===== src/rtl/load_store_unit.sv =====
// RV32I load/store unit: sign/zero-extends loads and turns SB/SH into a
// read-modify-write of the 4-byte-wide data memory. Bad requests are rejected before any write.
module load_store_unit #(
    parameter int MEM_BYTES = 128
) (
    input  logic        clock,
    input  logic        reset,
    input  logic        start,
    input  logic        is_store,
    input  logic [2:0]  funct3,
    input  logic [31:0] address,
    input  logic [31:0] store_data,
    output logic        busy,
    output logic        done,
    output logic        error,
    output logic [31:0] load_data,
    output logic [31:0] mem_address,
    output logic [31:0] mem_wdata,
    output logic        mem_we,
    input  logic [31:0] mem_rdata
);

    localparam logic [31:0] MAX_ADDR = 32'(MEM_BYTES - 4);

    typedef enum logic [2:0] {
        IDLE,
        LOAD,
        RMW_READ,
        WRITE,
        FINISH
    } state_t;

    state_t      state_q, state_d;
    logic [2:0]  funct3_q, funct3_d;
    logic [31:0] sdata_q, sdata_d;
    logic [31:0] merge_q, merge_d;
    logic        err_q, err_d;
    logic [31:0] load_data_q, load_data_d;
    logic [31:0] mem_address_q, mem_address_d;

    function automatic logic req_illegal(input logic st, input logic [2:0] f3,
                                         input logic [31:0] a);
        logic bad;
        bad = st ? (f3 > 3'd2) : (f3 == 3'd3 || f3 == 3'd6 || f3 == 3'd7);
        if (f3[1:0] == 2'd1 && a[0])
            bad = 1'b1;
        if (f3[1:0] == 2'd2 && a[1:0] != 2'd0)
            bad = 1'b1;
        // Also rejects addresses that would wrap past 2^32 when +3 is applied.
        if (a > MAX_ADDR)
            bad = 1'b1;
        return bad;
    endfunction

    function automatic logic [31:0] extend_load(input logic [2:0] f3, input logic [31:0] w);
        case (f3)
            3'd0:    return {{24{w[7]}}, w[7:0]};
            3'd1:    return {{16{w[15]}}, w[15:0]};
            3'd4:    return {24'd0, w[7:0]};
            3'd5:    return {16'd0, w[15:0]};
            default: return w;
        endcase
    endfunction

    function automatic logic [31:0] merge_store(input logic [2:0] f3, input logic [31:0] old,
                                                input logic [31:0] d);
        case (f3)
            3'd0:    return {old[31:8], d[7:0]};
            3'd1:    return {old[31:16], d[15:0]};
            default: return d;
        endcase
    endfunction

    always_comb begin
        state_d       = state_q;
        funct3_d      = funct3_q;
        sdata_d       = sdata_q;
        merge_d       = merge_q;
        err_d         = err_q;
        load_data_d   = load_data_q;
        mem_address_d = mem_address_q;
        case (state_q)
            IDLE: begin
                if (start) begin
                    funct3_d = funct3;
                    sdata_d  = store_data;
                    if (req_illegal(is_store, funct3, address)) begin
                        err_d   = 1'b1;
                        state_d = FINISH;
                    end else begin
                        err_d         = 1'b0;
                        mem_address_d = address;
                        if (!is_store)
                            state_d = LOAD;
                        else if (funct3 == 3'd2)
                            state_d = WRITE;
                        else
                            state_d = RMW_READ;
                    end
                end
            end
            LOAD: begin
                load_data_d = extend_load(funct3_q, mem_rdata);
                state_d     = FINISH;
            end
            RMW_READ: begin
                merge_d = mem_rdata;
                state_d = WRITE;
            end
            WRITE:   state_d = FINISH;
            FINISH:  state_d = IDLE;
            default: state_d = IDLE;
        endcase
    end

    always_ff @(posedge clock or negedge reset) begin
        if (!reset) begin
            state_q       <= IDLE;
            funct3_q      <= 3'd0;
            sdata_q       <= 32'd0;
            merge_q       <= 32'd0;
            err_q         <= 1'b0;
            load_data_q   <= 32'd0;
            mem_address_q <= 32'd0;
        end else begin
            state_q       <= state_d;
            funct3_q      <= funct3_d;
            sdata_q       <= sdata_d;
            merge_q       <= merge_d;
            err_q         <= err_d;
            load_data_q   <= load_data_d;
            mem_address_q <= mem_address_d;
        end
    end

    // Decoded straight from state so an asynchronous reset drops mem_we at once.
    always_comb begin
        busy      = (state_q != IDLE);
        done      = (state_q == FINISH);
        error     = (state_q == FINISH) && err_q;
        mem_we    = (state_q == WRITE);
        mem_wdata = 32'd0;
        if (state_q == WRITE)
            mem_wdata = merge_store(funct3_q, merge_q, sdata_q);
    end

    assign load_data   = load_data_q;
    assign mem_address = mem_address_q;

endmodule


===== config.mk =====
export PLATFORM = asap7
export DESIGN_NAME = load_store_unit
export DESIGN_NICKNAME = d
export VERILOG_FILES = /design/src/rtl/load_store_unit.sv
export SDC_FILE = /design/constraint.sdc
export NUM_CORES = 1
export LEC_CHECK = 0
export BUFFER_PORTS_ARGS = -buffer_cell BUFx2_ASAP7_75t_R
export CORE_MARGIN = 1.2
export CORE_UTILIZATION = 36
export CORNER = WC
export DETAILED_ROUTE_END_ITERATION = 6
export PLACE_DENSITY = 0.59
export SLEW_MARGIN = 20
export SYNTH_ARGS = -nofsm -noshare
export SYNTH_HDL_FRONTEND = slang
export SYNTH_SLANG_ARGS = --single-unit

===== constraint.sdc =====
# times in ps, capacitances in fF
create_clock -name clock -period 690 [get_ports clock]
set_clock_uncertainty 5 [all_clocks]
set_input_delay 103.5 -clock clock [delete_from_list [all_inputs] [get_ports clock]]
set_output_delay 103.5 -clock clock [all_outputs]
set_load 5 [all_outputs]

===== asap7_excerpts/config.mk =====
# Some lines of asap7/config.mk
# The design's config.mk overrides what is set with ?=.
export DONT_USE_CELLS          = *x1p*_ASAP7* *xp*_ASAP7*
export DONT_USE_CELLS          += SDF* ICG*
export IO_PLACER_H             ?= M4
export IO_PLACER_V             ?= M5
export MIN_ROUTING_LAYER       ?= M2
export MIN_CLK_ROUTING_LAYER   ?= M4
export MAX_ROUTING_LAYER       ?= M7

===== asap7_excerpts/tech.lef =====
# Some lines of asap7/lef/asap7_tech_1x_201209.lef
LAYER M1
  TYPE ROUTING ;
  DIRECTION VERTICAL ;
  PITCH 0.036 ;
  WIDTH 0.018 ;
END M1
LAYER M2
  TYPE ROUTING ;
  DIRECTION HORIZONTAL ;
  WIDTH 0.018 ;
  PITCH 0.045 0.036 ;
END M2
LAYER M3
  TYPE ROUTING ;
  DIRECTION VERTICAL ;
  PITCH 0.036 ;
  WIDTH 0.018 ;
END M3
LAYER M4
  TYPE ROUTING ;
  DIRECTION HORIZONTAL ;
  PITCH 0.048 ;
  WIDTH 0.024 ;
END M4
LAYER M5
  TYPE ROUTING ;
  DIRECTION VERTICAL ;
  PITCH 0.048 ;
  WIDTH 0.024 ;
END M5
LAYER M6
  TYPE ROUTING ;
  DIRECTION HORIZONTAL ;
  PITCH 0.064 ;
  WIDTH 0.032 ;
END M6
LAYER M7
  TYPE ROUTING ;
  DIRECTION VERTICAL ;
  PITCH 0.064 ;
  WIDTH 0.032 ;
  TYPE ROUTING ;
  DIRECTION VERTICAL ;
END M7
# Some lines of asap7/lef/asap7sc7p5t_28_R_1x_220121a.lef
SITE asap7sc7p5t
  CLASS CORE ;
  SIZE 0.054 BY 0.270 ;
END asap7sc7p5t

===== asap7_excerpts/setRC.tcl =====
# Some lines of asap7/setRC.tcl
# Resistance in kohm and capacitance in fF, per um of wire. Final timing uses extracted values instead.
set_layer_rc -layer M2 -resistance 4.62311E-02 -capacitance 1.84542E-01
set_layer_rc -layer M3 -resistance 3.63251E-02 -capacitance 1.53955E-01
set_layer_rc -layer M4 -resistance 2.03083E-02 -capacitance 1.89434E-01
set_layer_rc -layer M5 -resistance 1.93005E-02 -capacitance 1.71593E-01
set_layer_rc -layer M6 -resistance 1.18619E-02 -capacitance 1.76146E-01
set_layer_rc -layer M7 -resistance 1.25311E-02 -capacitance 1.47030E-01
set_wire_rc -signal -resistance 3.23151E-02 -capacitance 1.73323E-01
set_wire_rc -clock -resistance 5.13971E-02 -capacitance 1.44549E-01

===== asap7_excerpts/cells.lib =====
/* Excerpt of the cell library that the flow read, with its values unchanged. It holds, for a
   selection of cell families, the type with the most instances after synthesis (run 1). Some cells
   of the worst setup path after synthesis (run 1) are included. Some of that path's arcs have their
   delay table, in full. Units and nominal conditions, the same in each file, are given once.
   Everything else is left out. */
/* asap7/lib/NLDM/asap7sc7p5t_AO_RVT_SS_nldm_211120.lib.gz */
library (asap7sc7p5t_AO_RVT_SS_nldm_211120) {
  delay_model : table_lookup;
  capacitive_load_unit (1,ff);
  leakage_power_unit : "1pW";
  time_unit : "1ps";
  voltage_unit : "1V";
  nom_temperature : 100;
  nom_voltage : 0.63;
  operating_conditions (PVT_0P63V_100C) {
    process : 1;
    temperature : 100;
    voltage : 0.63;
  }
  cell (AO21x1_ASAP7_75t_R) {
    area : 0.08748;
    leakage_power () {
      value : 1595.57;
    }
    pin (Y) {
      direction : output;
      function : "(A1 * A2) + (B)";
      max_capacitance : 46.08;
    }
    pin (A1) {
      direction : input;
      capacitance : 0.514506;
      rise_capacitance : 0.514506;
      fall_capacitance : 0.50706;
    }
    pin (A2) {
      direction : input;
      capacitance : 0.528252;
      rise_capacitance : 0.528014;
      fall_capacitance : 0.528252;
    }
    pin (B) {
      direction : input;
      capacitance : 0.529141;
      rise_capacitance : 0.525341;
      fall_capacitance : 0.529141;
    }
  }
}
/* asap7/lib/NLDM/asap7sc7p5t_INVBUF_RVT_SS_nldm_220122.lib.gz */
library (asap7sc7p5t_INVBUF_RVT_SS_nldm_211120) {
  lu_table_template (delay_template_7x7_x1) {
    variable_1 : input_net_transition;
    variable_2 : total_output_net_capacitance;
  }
  cell (BUFx2_ASAP7_75t_R) {
    area : 0.0729;
    leakage_power () {
      value : 1885.9;
    }
    pin (Y) {
      direction : output;
      function : "A";
      max_capacitance : 92.16;
      timing () {
        related_pin : "A";
        timing_sense : positive_unate;
        timing_type : combinational;
        cell_rise (delay_template_7x7_x1) {
          index_1 ("5, 10, 20, 40, 80, 160, 320");
          index_2 ("1.44, 2.88, 5.76, 11.52, 23.04, 46.08, 92.16");
          values ( \
            "24.4071, 29.7048, 39.3654, 58.0474, 95.0163, 168.819, 316.285", \
            "26.3042, 31.6256, 41.1868, 59.9505, 96.839, 170.67, 318.201", \
            "29.897, 35.1704, 44.8399, 63.53, 100.531, 174.337, 321.807", \
            "36.702, 41.9959, 51.6744, 70.2806, 107.291, 181.112, 328.579", \
            "46.8935, 52.3365, 62.1418, 80.8792, 117.768, 191.583, 339.081", \
            "60.9308, 66.7068, 76.5867, 95.437, 132.318, 205.994, 353.48", \
            "79.8397, 86.3696, 96.8407, 115.442, 152.355, 226.391, 373.977" \
          );
        }
      }
    }
    pin (A) {
      direction : input;
      capacitance : 0.5065;
      rise_capacitance : 0.5065;
      fall_capacitance : 0.506375;
    }
  }
  cell (INVx1_ASAP7_75t_R) {
    area : 0.04374;
    leakage_power () {
      value : 707.158;
    }
    pin (Y) {
      direction : output;
      function : "!A";
      max_capacitance : 46.08;
    }
    pin (A) {
      direction : input;
      capacitance : 0.578766;
      rise_capacitance : 0.578766;
      fall_capacitance : 0.578112;
    }
  }
}
/* asap7/lib/NLDM/asap7sc7p5t_SEQ_RVT_SS_nldm_220123.lib */
library (asap7sc7p5t_SEQ_RVT_SS_nldm_220123) {
  lu_table_template (delay_template_7x7) {
    variable_1 : input_net_transition;
    variable_2 : total_output_net_capacitance;
  }
  cell (DFFASRHQNx1_ASAP7_75t_R) {
    area : 0.37908;
    leakage_power () {
      value : 4004.39;
    }
    pin (QN) {
      direction : output;
      function : "IQN";
      max_capacitance : 46.08;
      timing () {
        related_pin : "CLK";
        timing_sense : non_unate;
        timing_type : rising_edge;
        cell_fall (delay_template_7x7) {
          index_1 ("5, 10, 20, 40, 80, 160, 320");
          index_2 ("0.72, 1.44, 2.88, 5.76, 11.52, 23.04, 46.08");
          values ( \
            "80.3453, 89.6984, 103.894, 124.444, 157.11, 215.258, 327.35", \
            "82.1774, 91.5516, 105.75, 126.286, 158.988, 217.08, 329.112", \
            "85.879, 95.2297, 109.433, 129.978, 162.66, 220.817, 332.963", \
            "92.7843, 102.134, 116.347, 136.878, 169.595, 227.733, 339.94", \
            "103.8, 113.186, 127.4, 147.952, 180.674, 238.76, 350.848", \
            "119.48, 128.851, 143.06, 163.615, 196.357, 254.443, 366.515", \
            "141.763, 151.05, 165.217, 185.76, 218.484, 276.574, 388.898" \
          );
        }
      }
    }
    pin (CLK) {
      direction : input;
      capacitance : 0.433982;
      rise_capacitance : 0.433982;
      fall_capacitance : 0.433396;
    }
    pin (D) {
      direction : input;
      capacitance : 0.527811;
      rise_capacitance : 0.527811;
      fall_capacitance : 0.521693;
    }
    pin (RESETN) {
      direction : input;
      capacitance : 0.704025;
      rise_capacitance : 0.704025;
      fall_capacitance : 0.701066;
    }
    pin (SETN) {
      direction : input;
      capacitance : 1.02641;
      rise_capacitance : 1.02641;
      fall_capacitance : 1.0259;
    }
    ff (IQN,IQNN) {
      clear : "!SETN";
      clocked_on : "CLK";
      next_state : "!D";
      preset : "!RESETN";
    }
  }
}
/* asap7/lib/NLDM/asap7sc7p5t_SIMPLE_RVT_SS_nldm_211120.lib.gz */
library (asap7sc7p5t_SIMPLE_RVT_SS_nldm_211120) {
  cell (NOR2x1_ASAP7_75t_R) {
    area : 0.08748;
    leakage_power () {
      value : 1352.53;
    }
    pin (Y) {
      direction : output;
      function : "(!A * !B)";
      max_capacitance : 46.08;
    }
    pin (A) {
      direction : input;
      capacitance : 0.940205;
      rise_capacitance : 0.913092;
      fall_capacitance : 0.940205;
    }
    pin (B) {
      direction : input;
      capacitance : 0.955654;
      rise_capacitance : 0.955654;
      fall_capacitance : 0.953931;
    }
  }
}

After elaboration in Yosys (flattened, before gate mapping):

Index checks and enable logic that the tools add are counted.

* $lt $le $gt $ge: 2
* eq/ne operators: 14
* muxes and demuxes: 15
* bitwise logic cells: 1
* reduce and logical (&&, ||, !) cells: 12

Operators by type and width (number)
* one-hot mux 32 bit (4 select lines): 1
* one-hot mux 32 bit (2 select lines): 1
* > comparator 32 x 7 -> 1 bit, second input constant: 1
* two-way mux 32 bit: 1
* == test 3 bit, second input constant: 5
* == test 3 x 2 -> 1 bit, second input constant: 4
* one-hot mux 3 bit (3 select lines): 1
* two-way mux 1 bit: 8
* == test 3 x 1 -> 1 bit, second input constant: 2
* zero test 3 bit: 2
* two-way mux 3 bit: 2
* > comparator 3 x 2 -> 1 bit, second input constant: 1
* logical AND 1 bit: 3
* AND reduction 3 bit: 1
* nonzero test 3 bit: 1
* == test 2 x 1 -> 1 bit, second input constant: 1
* == test 2 bit, second input constant: 1
* logical OR 1 bit: 2
* two-way mux 2 bit: 1
* inequality test 2 bit, second input constant: 1
* AND reduction 2 bit: 1
* nonzero test 2 bit: 1
* OR reduction 2 bit: 1
* NOT 1 bit: 1

* register bits: 135
* output and inout bits: 100
* word-level logic and storage cells: 51

Logic depth before layout (Yosys ltp):

Gate-level depths: netlist (run 1).

* word-level depth: 12
* mapped depth: 8
* mapped depth without buffers: 5

Worst setup path before layout (run 1):

OpenSTA, ideal clock, no wires.

* kind: register to output
* start: register state_q[2]
* end: output mem_wdata[22]
* data arrival time: 436.8 ps
* path slack: 144.7 ps
* cell stages (with the launch flop): 8
* cells stage by stage: DFFASRHQNx1 > INVx1 > OR3x1 > BUFx2 > INVx1 > BUFx2 > OA211x2 > BUFx2

* word-level cells in the longest chain between the ends: 2

Ends and longest elaborated chain
* from (decl): RTL line 33 `state_t state_q, state_d;`
* from (signal assigned): RTL line 126 `state_q <= state_d;`
* == test 3 x 2 -> 1 bit
* named net mem_we: RTL line 19 `output logic mem_we,`
* two-way mux 32 bit: RTL line 143 `if (state_q == WRITE)`
* to (decl): RTL line 18 `output logic [31:0] mem_wdata,`

The timed path passes the listed nets, and every way through them passes these cells.

Final worst setup path (run 1):

* start: register funct3_q[1]
* end: output mem_wdata[23]

* word-level cells in the longest chain between the ends: 3
* elaborated cells between the ends (all ways): 4
* classes of those cells: eq/ne: 1; mux: 2; reduce/logical: 1

Ends and longest elaborated chain
* from (decl): RTL line 34 `logic [2:0] funct3_q, funct3_d;`
* from (signal assigned): RTL line 127 `funct3_q <= funct3_d;`
* == test 3 x 1 -> 1 bit or zero test 3 bit (tied branches): RTL line 67 `case (f3)`
* one-hot mux 32 bit (2 select lines) *: RTL line 67
* two-way mux 32 bit *: RTL line 143

Every way passes the cells marked *; elsewhere a longest branch is shown, timed or not.

Use of the excerpt's cells after synthesis (run 1):

Cells by type
* DFFASRHQNx1: number 127, total area 48.143 um2
* INVx1: number 121, total area 5.293 um2
* AO21x1: number 68, total area 5.949 um2
* NOR2x1: number 63, total area 5.511 um2
* BUFx2: number 51, total area 3.718 um2
* types not in the excerpt (22): number 194, total area 21.651 um2
* total: number 624, total area 90.265 um2

Cell delays on the worst setup path before layout (run 1):

OpenSTA, ideal clock, no wires.

* kind: register to output
* launch clock arrival: 0.0 ps

Arcs
* DFFASRHQNx1: timing arc CLK -> QN, edge in and out rise -> fall, input transition 0.0 ps, fanout 6, load 3.23 fF, cell delay 104.5 ps
* INVx1: timing arc A -> Y, edge in and out fall -> rise, input transition 63.4 ps, fanout 4, load 2.62 fF, cell delay 42.3 ps
* OR3x1: timing arc A -> Y, edge in and out rise -> rise, input transition 52.5 ps, fanout 1, load 0.51 fF, cell delay 30.7 ps
* BUFx2: timing arc A -> Y, edge in and out rise -> rise, input transition 14.4 ps, fanout 9, load 8.22 fF, cell delay 50.8 ps
* INVx1: timing arc A -> Y, edge in and out rise -> fall, input transition 63.5 ps, fanout 7, load 2.85 fF, cell delay 38.9 ps
* BUFx2: timing arc A -> Y, edge in and out fall -> fall, input transition 42.5 ps, fanout 10, load 8.31 fF, cell delay 59.6 ps
* OA211x2: timing arc C -> Y, edge in and out fall -> fall, input transition 48.1 ps, fanout 1, load 0.51 fF, cell delay 66.7 ps
* BUFx2: timing arc A -> Y, edge in and out fall -> fall, input transition 19.8 ps, fanout 1, load 5.00 fF, cell delay 43.3 ps

* data arrival time: 436.8 ps
* data required time: 581.5 ps
* path slack: 144.7 ps

==> impl_metrics.py, run 1 <==
metrics = {
    "clock_tree": {
        "clk_path_buf_depth": 2,
        "cts_root_buffer": "BUFx4",
        "clk_latency_ps": 123,
        "htree_levels": 4,
        "clk_pin_slew_ps": 23,
        "cts_buffers": 17,
        "numClockSinks": 127,
        "cts_tree": "done",
    },
    "worst_setup_path": {
        "cpPeakStageDelay_ps": 115,
        "critPathKind": "flip-flop to primary output",
        "cp.arrival_ps": 520,
        "cp.required_ps": 582,
        "startpoint_type": "flip-flop",
        "critPathLaunch": "funct3_q[1]",
        "path_cells": "NAND2x1 > BUFx2 > NAND2x1 > OA211x2 > BUFx2",
        "critPathCaptureType": "primary output",
        "ff2ff_path_depth": 4,
        "critPathSlowestCell": "DFFASRHQNx1",
        "reg2reg_from": "state_q[0]",
        "regToRegSetupSlack_ps": 175,
        "r2r_end": "sdata_q[22]",
        "crit_fanout": 34,
    },
    "final_layout": {
        "finish.utilization": 0.475,
        "drive_gt1_frac": 0.365,
        "area_growth_syn_to_layout_pct": 29.8,
        "nets": 1050,
        "nFillCells": 1372,
        "n_antenna_cell": 0,
    },
    "worst_hold_path": {
        "whs_path_depth": 2,
        "hp-class": "primary input to flip-flop",
        "min_to": "merge_q[24]",
        "min_from": "mem_rdata[24]",
    },
    "timing": {
        "rsz0062_at_grt": "false",
        "period_minus_slack_ps": 629,
        "final-setup-viol-count": 0,
        "clock.fmax_mhz": 1590,
        "fin_ws_ps": 61.1,
        "finalSetupTns_ps": 0,
        "relSlewSlack": 0.317,
        "tightest_slew_ps": 219,
        "finalHoldViolations": 0,
        "maxSlewViolCount": 0,
        "period_share": 0.911,
    },
    "power_and_ir_drop": {
        "p_leak_uw": 1.28,
        "ir_drop_mv": 1.15,
        "cellPowerDensity_nw_per_um2": 3020,
    },
    "yosys": {
        "avgSynthCellArea_um2": 0.145,
        "synthDistinctLibCells": 27,
        "syn_inst": 624,
        "ys_seq_area_frac": 0.533,
        "yosysTopAreaCell": "DFFASRHQNx1",
        "synth_area_leaders": "DFFASRHQNx1, AO21x1, NOR2x1, INVx1, BUFx2",
        "synth_common_cells": "DFFASRHQNx1, INVx1, AO21x1",
        "async_flop_share": 1.00,
        "synthFlopType": "DFFASRHQNx1",
        "synthesis.area_um2": 90.3,
        "synthMostInstantiatedCell": "DFFASRHQNx1",
        "synth_top_area_frac": 0.533,
        "synth_warnings": 1,
        "ys_ff_latch": 127,
    },
    "drt": {
        "drcViolationCount": 0,
        "vias": 6393,
        "routedWlPerCell_um": 1.89,
        "ant_nets": 0,
        "drt_iter0_drc": 171,
        "routed_via_density": 5.94,
        "wl_mm": 2.04,
        "wl_m2_um": 822,
        "m3_length_um": 887,
        "drt-pass1-iter-count": 4,
        "wl_m4_um": 191,
    },
    "placed_design": {
        "hpwl_mm": 1.52,
        "port_buffers": 202,
        "pre_cts_slack_ps": 142,
        "place_congestion": 0.530,
    },
    "floorplan": {
        "initial_core_util": 0.366,
        "die_w_um": 18.2,
        "rows": 58,
        "core_area_um2": 247,
        "die_area_um2": 332,
        "die_h_um": 18.2,
        "io_pins": 203,
    },
    "status": {
        "outcome": "finished, final reports clean",
    },
    "grt": {
        "grt_pass1_wl_mm": 3.09,
        "first_global_vias": 5719,
        "grt_max_degree": 77,
        "grt_usage": 0.0743,
        "grt_overflow": 0,
    },
    "run": {
        "cap_violations": 0,
    },
}
## cells in the final DEF (no fill, tap or decap), types with 3 or more instances in the layout
master       instances
AND2x2              12
INVx1              120
NAND2x1             35
INVx4                5
BUFx2              231
AO21x1              68
AOI22x1              8
NOR2x2              22
OR3x1                3
OR4x1               14
BUFx10              17
DFFASRHQNx1        127
INVx5                4
OAI21x1             24
TIEHIx1            127
BUFx6f               3
INVx6                4
OA211x2             25
NOR2x1              63
OA21x2              18
AND3x1              15
## flip-flops by register name, summed over array words and instances (netlist names)
register     flops
merge_q         24
funct3_q         3
sdata_q         32
state_q          3
mem_address     32
err_q            1
load_data       32
## report_power, final
group	internal, µW	switching (µW)
clock network	94.7	78.4
logic	20.0	26.7
registers	127	5.28
## cell families after synthesis
kind of cell | count (synthesis) | share of synthesized area
flops | 127 | 0.533
other cells | 1 | 0.000485
buf+inv | 180 | 0.114
simple gates | 168 | 0.182
compound gates | 148 | 0.170
## worst max-delay path, delay by kind of cell (launching register included)
| family | cells | cell delay (ps) |
|---|---|---|
| buffers and inverters | 2 | 155 |
| AND/OR/NAND/NOR | 2 | 56 |
| AO/OA/AOI/OAI | 1 | 62 |
| flip-flops | 1 | 115 |
## per-layer routing
layer	up-vias	global-route usage	part of all wire
M7	-	0	0
M6	0	0	0
M5	4	0.0338	0.067
M4	133	0.0352	0.094
M3	349	0.130	0.44
M2	3447	0.172	0.40
M1	2460	-	-
## repair_timing
action | 4_1_cts | 5_1_grt
setup buffers | 0 | 0
gates resized for setup | 0 | 1
hold endpoints to repair | 0 | 24
endpoints found under the setup margin | 0 | 1
hold buffers | 0 | 22
## worst max path at each step
| stage | depth (start not counted) | end | slack (ps) |
|---|---|---|---|
| after floorplan | 7 | mem_wdata[22] | 145 |
| after global placement | 7 | mem_address[22] | 145 |
| after detailed placement | 7 | mem_address[23] | 142 |
| after CTS | 5 | mem_wdata[17] | 28 |
| after global routing | 4 | mem_wdata[15] | 35 |
| final | 5 | mem_wdata[23] | 61 |
## metrics by stage
stage | cell area, µm² | instances | power [µW] | hold WS (ps)
global route | 117 | 1076 | 366 | 0.780
floorplan | 95.8 | 750 | 165 | 70.3
detailed placement | 110 | 1020 | 181 | 77.2
CTS | 115 | 1052 | 354 | 0.990
global placement | 110 | 1020 | 181 | 78.1
finish | 117 | 1076 | 354 | 8.37
## area by class of cell
| class | instances | area [µm²] | area share |
|---|---|---|---|
| multi-input cells | 316 | 31.8 | 0.271 |
| flip-flops and latches | 127 | 48.1 | 0.411 |
| tie cells | 127 | 5.55 | 0.0474 |
| inverters | 121 | 5.31 | 0.0453 |
| repair buffers | 237 | 18.1 | 0.154 |
| clock inverters | 13 | 1.31 | 0.0112 |
| well taps | 116 | 3.38 | 0.0289 |
| clock buffers | 19 | 3.65 | 0.0311 |
Power figures use the tool's default switching activity.
==> run 2: changes to the inputs <==
- BUFFER_PORTS_ARGS: -buffer_cell BUFx2_ASAP7_75t_R -> -buffer_cell BUFx4_ASAP7_75t_R
- PLACE_DENSITY: 0.59 -> 0.61
- clock period: 690 -> 510 ps (I/O delays scaled with it)
==> impl_metrics.py, run 2 (synthesis results as in run 1) <==
metrics = {
    "status": {
        "outcome": "finished with violations",
        "failed_checks": "negative setup slack",
    },
    "timing": {
        "fin_ws_ps": -3.38,
        "period_minus_slack_ps": 513,
        "period_share": 1.01,
        "clock.fmax_mhz": 1950,
        "relSlewSlack": 0.421,
        "rsz0062_at_grt": "true",
        "maxSlewViolCount": 0,
        "tightest_slew_ps": 185,
        "finalHoldViolations": 0,
        "final-setup-viol-count": 10,
        "finalSetupTns_ps": -9.90,
    },
    "final_layout": {
        "n_antenna_cell": 0,
        "finish.utilization": 0.521,
        "area_growth_syn_to_layout_pct": 42.4,
        "final_common_cell": "BUFx4",
        "postLayoutCellArea_um2": 129,
        "drive_gt1_frac": 0.398,
        "nets": 1101,
        "layout_common_cells": "BUFx4, DFFASRHQNx1, TIEHIx1",
        "nFillCells": 1313,
    },
    "worst_setup_path": {
        "critPathLaunch": "funct3_q[2]",
        "critPathCaptureType": "primary output",
        "r2r_end": "load_data[16]",
        "cp.required_ps": 429,
        "reg2reg_from": "state_q[0]",
        "crit_fanout": 34,
        "cp.arrival_ps": 432,
        "startpoint_type": "flip-flop",
        "critPathKind": "flip-flop to primary output",
        "path_buf_inv": 2,
        "critPathSlowestCell": "DFFASRHQNx1",
        "regToRegSetupSlack_ps": 72,
        "path_cells": "NAND2x1 > BUFx10 > NAND2x1 > OA211x2 > BUFx6f",
        "cpPeakStageDelay_ps": 104,
        "cp_common_cell": "NAND2x1",
        "path_delay_family": "flip-flops",
        "ff2ff_path_depth": 7,
    },
    "worst_hold_path": {
        "hp-class": "primary input to flip-flop",
        "min_from": "address[4]",
        "whs_path_depth": 4,
        "min_to": "mem_address[4]",
    },
    "clock_tree": {
        "cts_tree": "done",
        "clk_path_buf_depth": 2,
        "numClockSinks": 127,
        "clk_latency_ps": 123,
        "cts_root_buffer": "BUFx4",
        "clk_pin_slew_ps": 24,
        "cts_buffers": 17,
        "htree_levels": 4,
    },
    "drt": {
        "drcViolationCount": 0,
        "routed_via_density": 5.91,
        "wl_mm": 2.13,
        "routedWlPerCell_um": 1.89,
        "vias": 6662,
        "drt-pass1-iter-count": 4,
        "ant_nets": 0,
        "drt_iter0_drc": 170,
    },
    "power_and_ir_drop": {
        "ir_drop_mv": 1.71,
        "p_leak_uw": 1.65,
        "cellPowerDensity_nw_per_um2": 3890,
        "finalPower_uw": 501,
    },
    "floorplan": {
        "io_pins": 203,
        "die_h_um": 18.2,
        "core_area_um2": 247,
        "rows": 58,
        "die_w_um": 18.2,
        "initial_core_util": 0.366,
        "die_area_um2": 332,
    },
    "grt": {
        "grt_max_degree": 50,
        "first_global_vias": 6439,
        "grt_pass1_wl_mm": 3.33,
        "grt_usage": 0.0789,
        "grt_overflow": 0,
    },
    "placed_design": {
        "hpwl_mm": 1.58,
        "place_congestion": 0.539,
        "dpl_cell_area_um2": 117,
        "port_buffers": 202,
    },
    "run": {
        "cap_violations": 0,
    },
}
## run 2: layer usage
metal / up-vias / wire [µm] / track usage
M1: 2562 / - / -
M3: 355 / 973 / 0.148
M7: - / 0 / 0
M2: 3606 / 846 / 0.182
M4: 137 / 193 / 0.0301
M5: 2 / 116 / 0.0305
M6: 0 / 0 / 0
## run 2: report_power, final
| group | internal, µW | switching (µW) | total (µW) |
|---|---|---|---|
| combinational | 37.0 | 38.5 | 76.8 |
| clock | 138 | 106 | 245 |
| sequential | 172 | 6.64 | 179 |
## run 2: final cells by class
cell class | count | area (µm²) | area share
Clock buffer | 20 | 3.98 | 0.0310
Inverter | 121 | 5.32 | 0.0414
Sequential cell | 127 | 48.1 | 0.374
Timing Repair Buffer | 288 | 28.8 | 0.224
Multi-Input combinational cell | 316 | 31.8 | 0.247
Tie cell | 127 | 5.55 | 0.0432
Tap cell | 116 | 3.38 | 0.0263
Clock inverter | 12 | 1.60 | 0.0125
## run 2: what timing repair did
action	4_1_cts	5_1_grt
hold buffers	54	1
pin swaps	1	0
setup buffers	4	0
gates resized for setup	59	3
gates cloned	1	0
hold endpoints to repair	108	4
endpoints found under the setup margin	27	33
## run 2: worst register-to-register path: cells and delay by family, from the launching register on
kind / cells / stage delay (ps)
AND/OR/NAND/NOR: 1 / 42
flip-flops: 1 / 94
buffers and inverters: 3 / 94
AO/OA/AOI/OAI: 3 / 190
## run 2: worst max path at each step
stage | depth (start not counted) | to
after detailed placement | 8 | mem_address[28]
after global routing | 5 | mem_wdata[22]
after global placement | 8 | mem_address[30]
after floorplan | 7 | mem_wdata[22]
final | 5 | mem_wdata[22]
after CTS | 5 | mem_wdata[22]
## run 2: stage by stage
stage                     setup WS (ps)  cells  hold WS [ps]
after floorplan                    2.62    750          43.3
after CTS                         -6.99   1126         0.194
final                             -3.38   1127          4.35
after global placement             22.3   1035          77.9
after global routing              -19.2   1127         0.956
after detailed placement           20.4   1035          76.9
==> run 3: changes to the inputs <==
- ABC_AREA: unset -> 1
- REMOVE_ABC_BUFFERS: unset -> 1
==> impl_metrics.py, run 3 <==
metrics = {
    "worst_setup_path": {
        "r2r_end": "sdata_q[26]",
        "critPathKind": "flip-flop to primary output",
        "regToRegSetupSlack_ps": 60,
        "startpoint_type": "flip-flop",
        "cp.arrival_ps": 446,
        "ff2ff_path_depth": 8,
        "critPathLaunch": "state_q[0]",
        "crit_path_end": "mem_wdata[19]",
        "crit_fanout": 8,
        "cp.required_ps": 429,
        "reg2reg_from": "state_q[0]",
        "critPathCaptureType": "primary output",
    },
    "yosys": {
        "synthFlopType": "DFFASRHQNx1",
        "synth_common_cells": "INVx1, DFFASRHQNx1, AO21x1",
        "synth_top_area_frac": 0.515,
        "synthesis.area_um2": 93.5,
        "yosysTopAreaCell": "DFFASRHQNx1",
        "synth_fa_ha_area_frac": 0,
        "synth_area_leaders": "DFFASRHQNx1, INVx1, AO21x1, OA21x2, NOR2x1",
        "synth_simple_gate_area_frac": 0.171,
        "ys_ff_latch": 127,
        "synth-compound-area-share": 0.201,
        "syn_inst": 668,
        "synthDistinctLibCells": 23,
        "synthMostInstantiatedCell": "INVx1",
        "avgSynthCellArea_um2": 0.140,
        "synth_warnings": 1,
        "async_flop_share": 1.00,
        "ys_seq_area_frac": 0.515,
        "synth-xor-area-share": 0,
        "synth_comb_area_leader": "compound AO/OA/AOI/OAI gates",
    },
    "placed_design": {
        "place_congestion": 0.522,
        "hpwl_mm": 1.66,
        "pre_cts_slack_ps": 44.9,
        "port_buffers": 202,
    },
    "clock_tree": {
        "clk_path_buf_depth": 2,
        "clk_latency_ps": 123,
        "clk_pin_slew_ps": 22,
        "cts_tree": "done",
        "numClockSinks": 127,
        "htree_levels": 4,
        "cts_buffers": 17,
        "cts_root_buffer": "BUFx4",
    },
    "grt": {
        "grt_pass1_wl_mm": 3.55,
        "first_global_vias": 6688,
        "grt_usage": 0.0817,
        "grt_overflow": 0,
        "grt_max_degree": 67,
    },
    "power_and_ir_drop": {
        "ir_drop_mv": 2.54,
        "p_leak_uw": 1.81,
        "cellPowerDensity_nw_per_um2": 5660,
    },
    "timing": {
        "maxSlewViolCount": 0,
        "period_share": 1.03,
        "whs_ps": 7.65,
        "finalSetupTns_ps": -339,
        "period_minus_slack_ps": 528,
        "finalHoldViolations": 0,
        "tightest_slew_ps": 176,
        "clock.fmax_mhz": 1890,
        "rsz0062_at_grt": "true",
        "relSlewSlack": 0.449,
        "fin_ws_ps": -17.8,
        "final-setup-viol-count": 30,
    },
    "run": {
        "cap_violations": 0,
    },
    "floorplan": {
        "io_pins": 203,
        "initial_core_util": 0.366,
        "die_h_um": 18.5,
        "rows": 59,
        "die_area_um2": 343,
        "core_area_um2": 255,
        "die_w_um": 18.5,
    },
    "drt": {
        "routed_via_density": 5.87,
        "drt-pass1-iter-count": 4,
        "ant_nets": 0,
        "wl_mm": 2.26,
        "drt_iter0_drc": 125,
        "vias": 6901,
        "routedWlPerCell_um": 1.92,
        "drcViolationCount": 0,
    },
    "final_layout": {
        "drive_gt1_frac": 0.400,
        "final_common_cell": "BUFx4",
        "nets": 1147,
        "nFillCells": 1379,
        "layout_common_cells": "BUFx4, INVx1, DFFASRHQNx1, TIEHIx1, AO21x1",
        "finish.utilization": 0.524,
        "area_growth_syn_to_layout_pct": 43.1,
        "n_antenna_cell": 0,
    },
    "worst_hold_path": {
        "hp-class": "primary input to flip-flop",
    },
    "status": {
        "failed_checks": "negative setup slack",
        "outcome": "finished with violations",
    },
}
[run 3: cell types whose count changed after synthesis, moves of 14 or more]
cell     previous run  this run
OA21x2             18        57
OR4x1              14         0
INVx1             121       154
OA211x2            25         8
BUFx2              51        29
NOR2x2             22         3
AND2x4              0        25
AOI22x1             8        24
[run 3: timing repair]
item	CTS	global route
endpoints found under the hold margin	89	29
pin swaps	11	1
resized for setup	81	5
hold buffers	27	1
gates cloned	2	0
setup endpoints to repair	33	35
setup buffers	11	4
[run 3: how the worst min path moves through the flow]
stage	startpoint	endpoint	slack [ps]	depth (start not counted)
after floorplan	reset	err_q	43	0
after global placement	load_data[9]	load_data[9]	77	1
after detailed placement	load_data[19]	load_data[19]	78	1
after CTS	store_data[3]	sdata_q[3]	4	3
after global routing	store_data[3]	sdata_q[3]	0.8	3
final	is_store	state_q[0]	8	4
[run 3: layout make-up]
class | instances | area (µm²) | area share
flip-flops and latches | 127 | 48.1 | 0.360
multi-input cells | 342 | 35.2 | 0.263
repair buffers | 272 | 28.8 | 0.216
inverters | 157 | 6.94 | 0.0519
tie cells | 127 | 5.55 | 0.0415
clock buffers | 20 | 3.79 | 0.0283
well taps | 118 | 3.44 | 0.0257
clock inverters | 12 | 1.85 | 0.0138
[run 3: logic make-up after synthesis]
logic type,count (synthesis)
other,1
DFF,127
buffers and inverters,198
and+or+nand+nor,163
AOI/OAI and AO/OA,179
[run 3: layer usage]
| metal | track usage | routed length [µm] | up-vias |
|---|---|---|---|
| M1 | - | - | 2681 |
| M4 | 0.0407 | 264 | 100 |
| M7 | 0 | 0 | - |
| M5 | 0.0332 | 132 | 0 |
| M3 | 0.140 | 949 | 406 |
| M6 | 0 | 0 | 0 |
| M2 | 0.193 | 909 | 3714 |
[run 3: worst max-delay path, stage by stage, from the launching register on]
cell         delay [ps]
DFFASRHQNx1          92
INVx1                28
NAND2x1              27
NOR2x2               37
BUFx6f               44
OA21x2               34
OA21x2               32
BUFx6f               29
[run 3: stage by stage]
stage               area (µm²)  std cells  power [µW]
floorplan                 95.4        753         433
global placement           121       1094         508
detailed placement         121       1094         509
CTS                        132       1166         762
global route               134       1175         788
finish                     134       1175         757
[run 3: where the power goes]
group | switching, µW | internal [µW] | total, µW
combinational | 145 | 103 | 249
sequential | 21.2 | 249 | 271
clock | 105 | 131 | 237
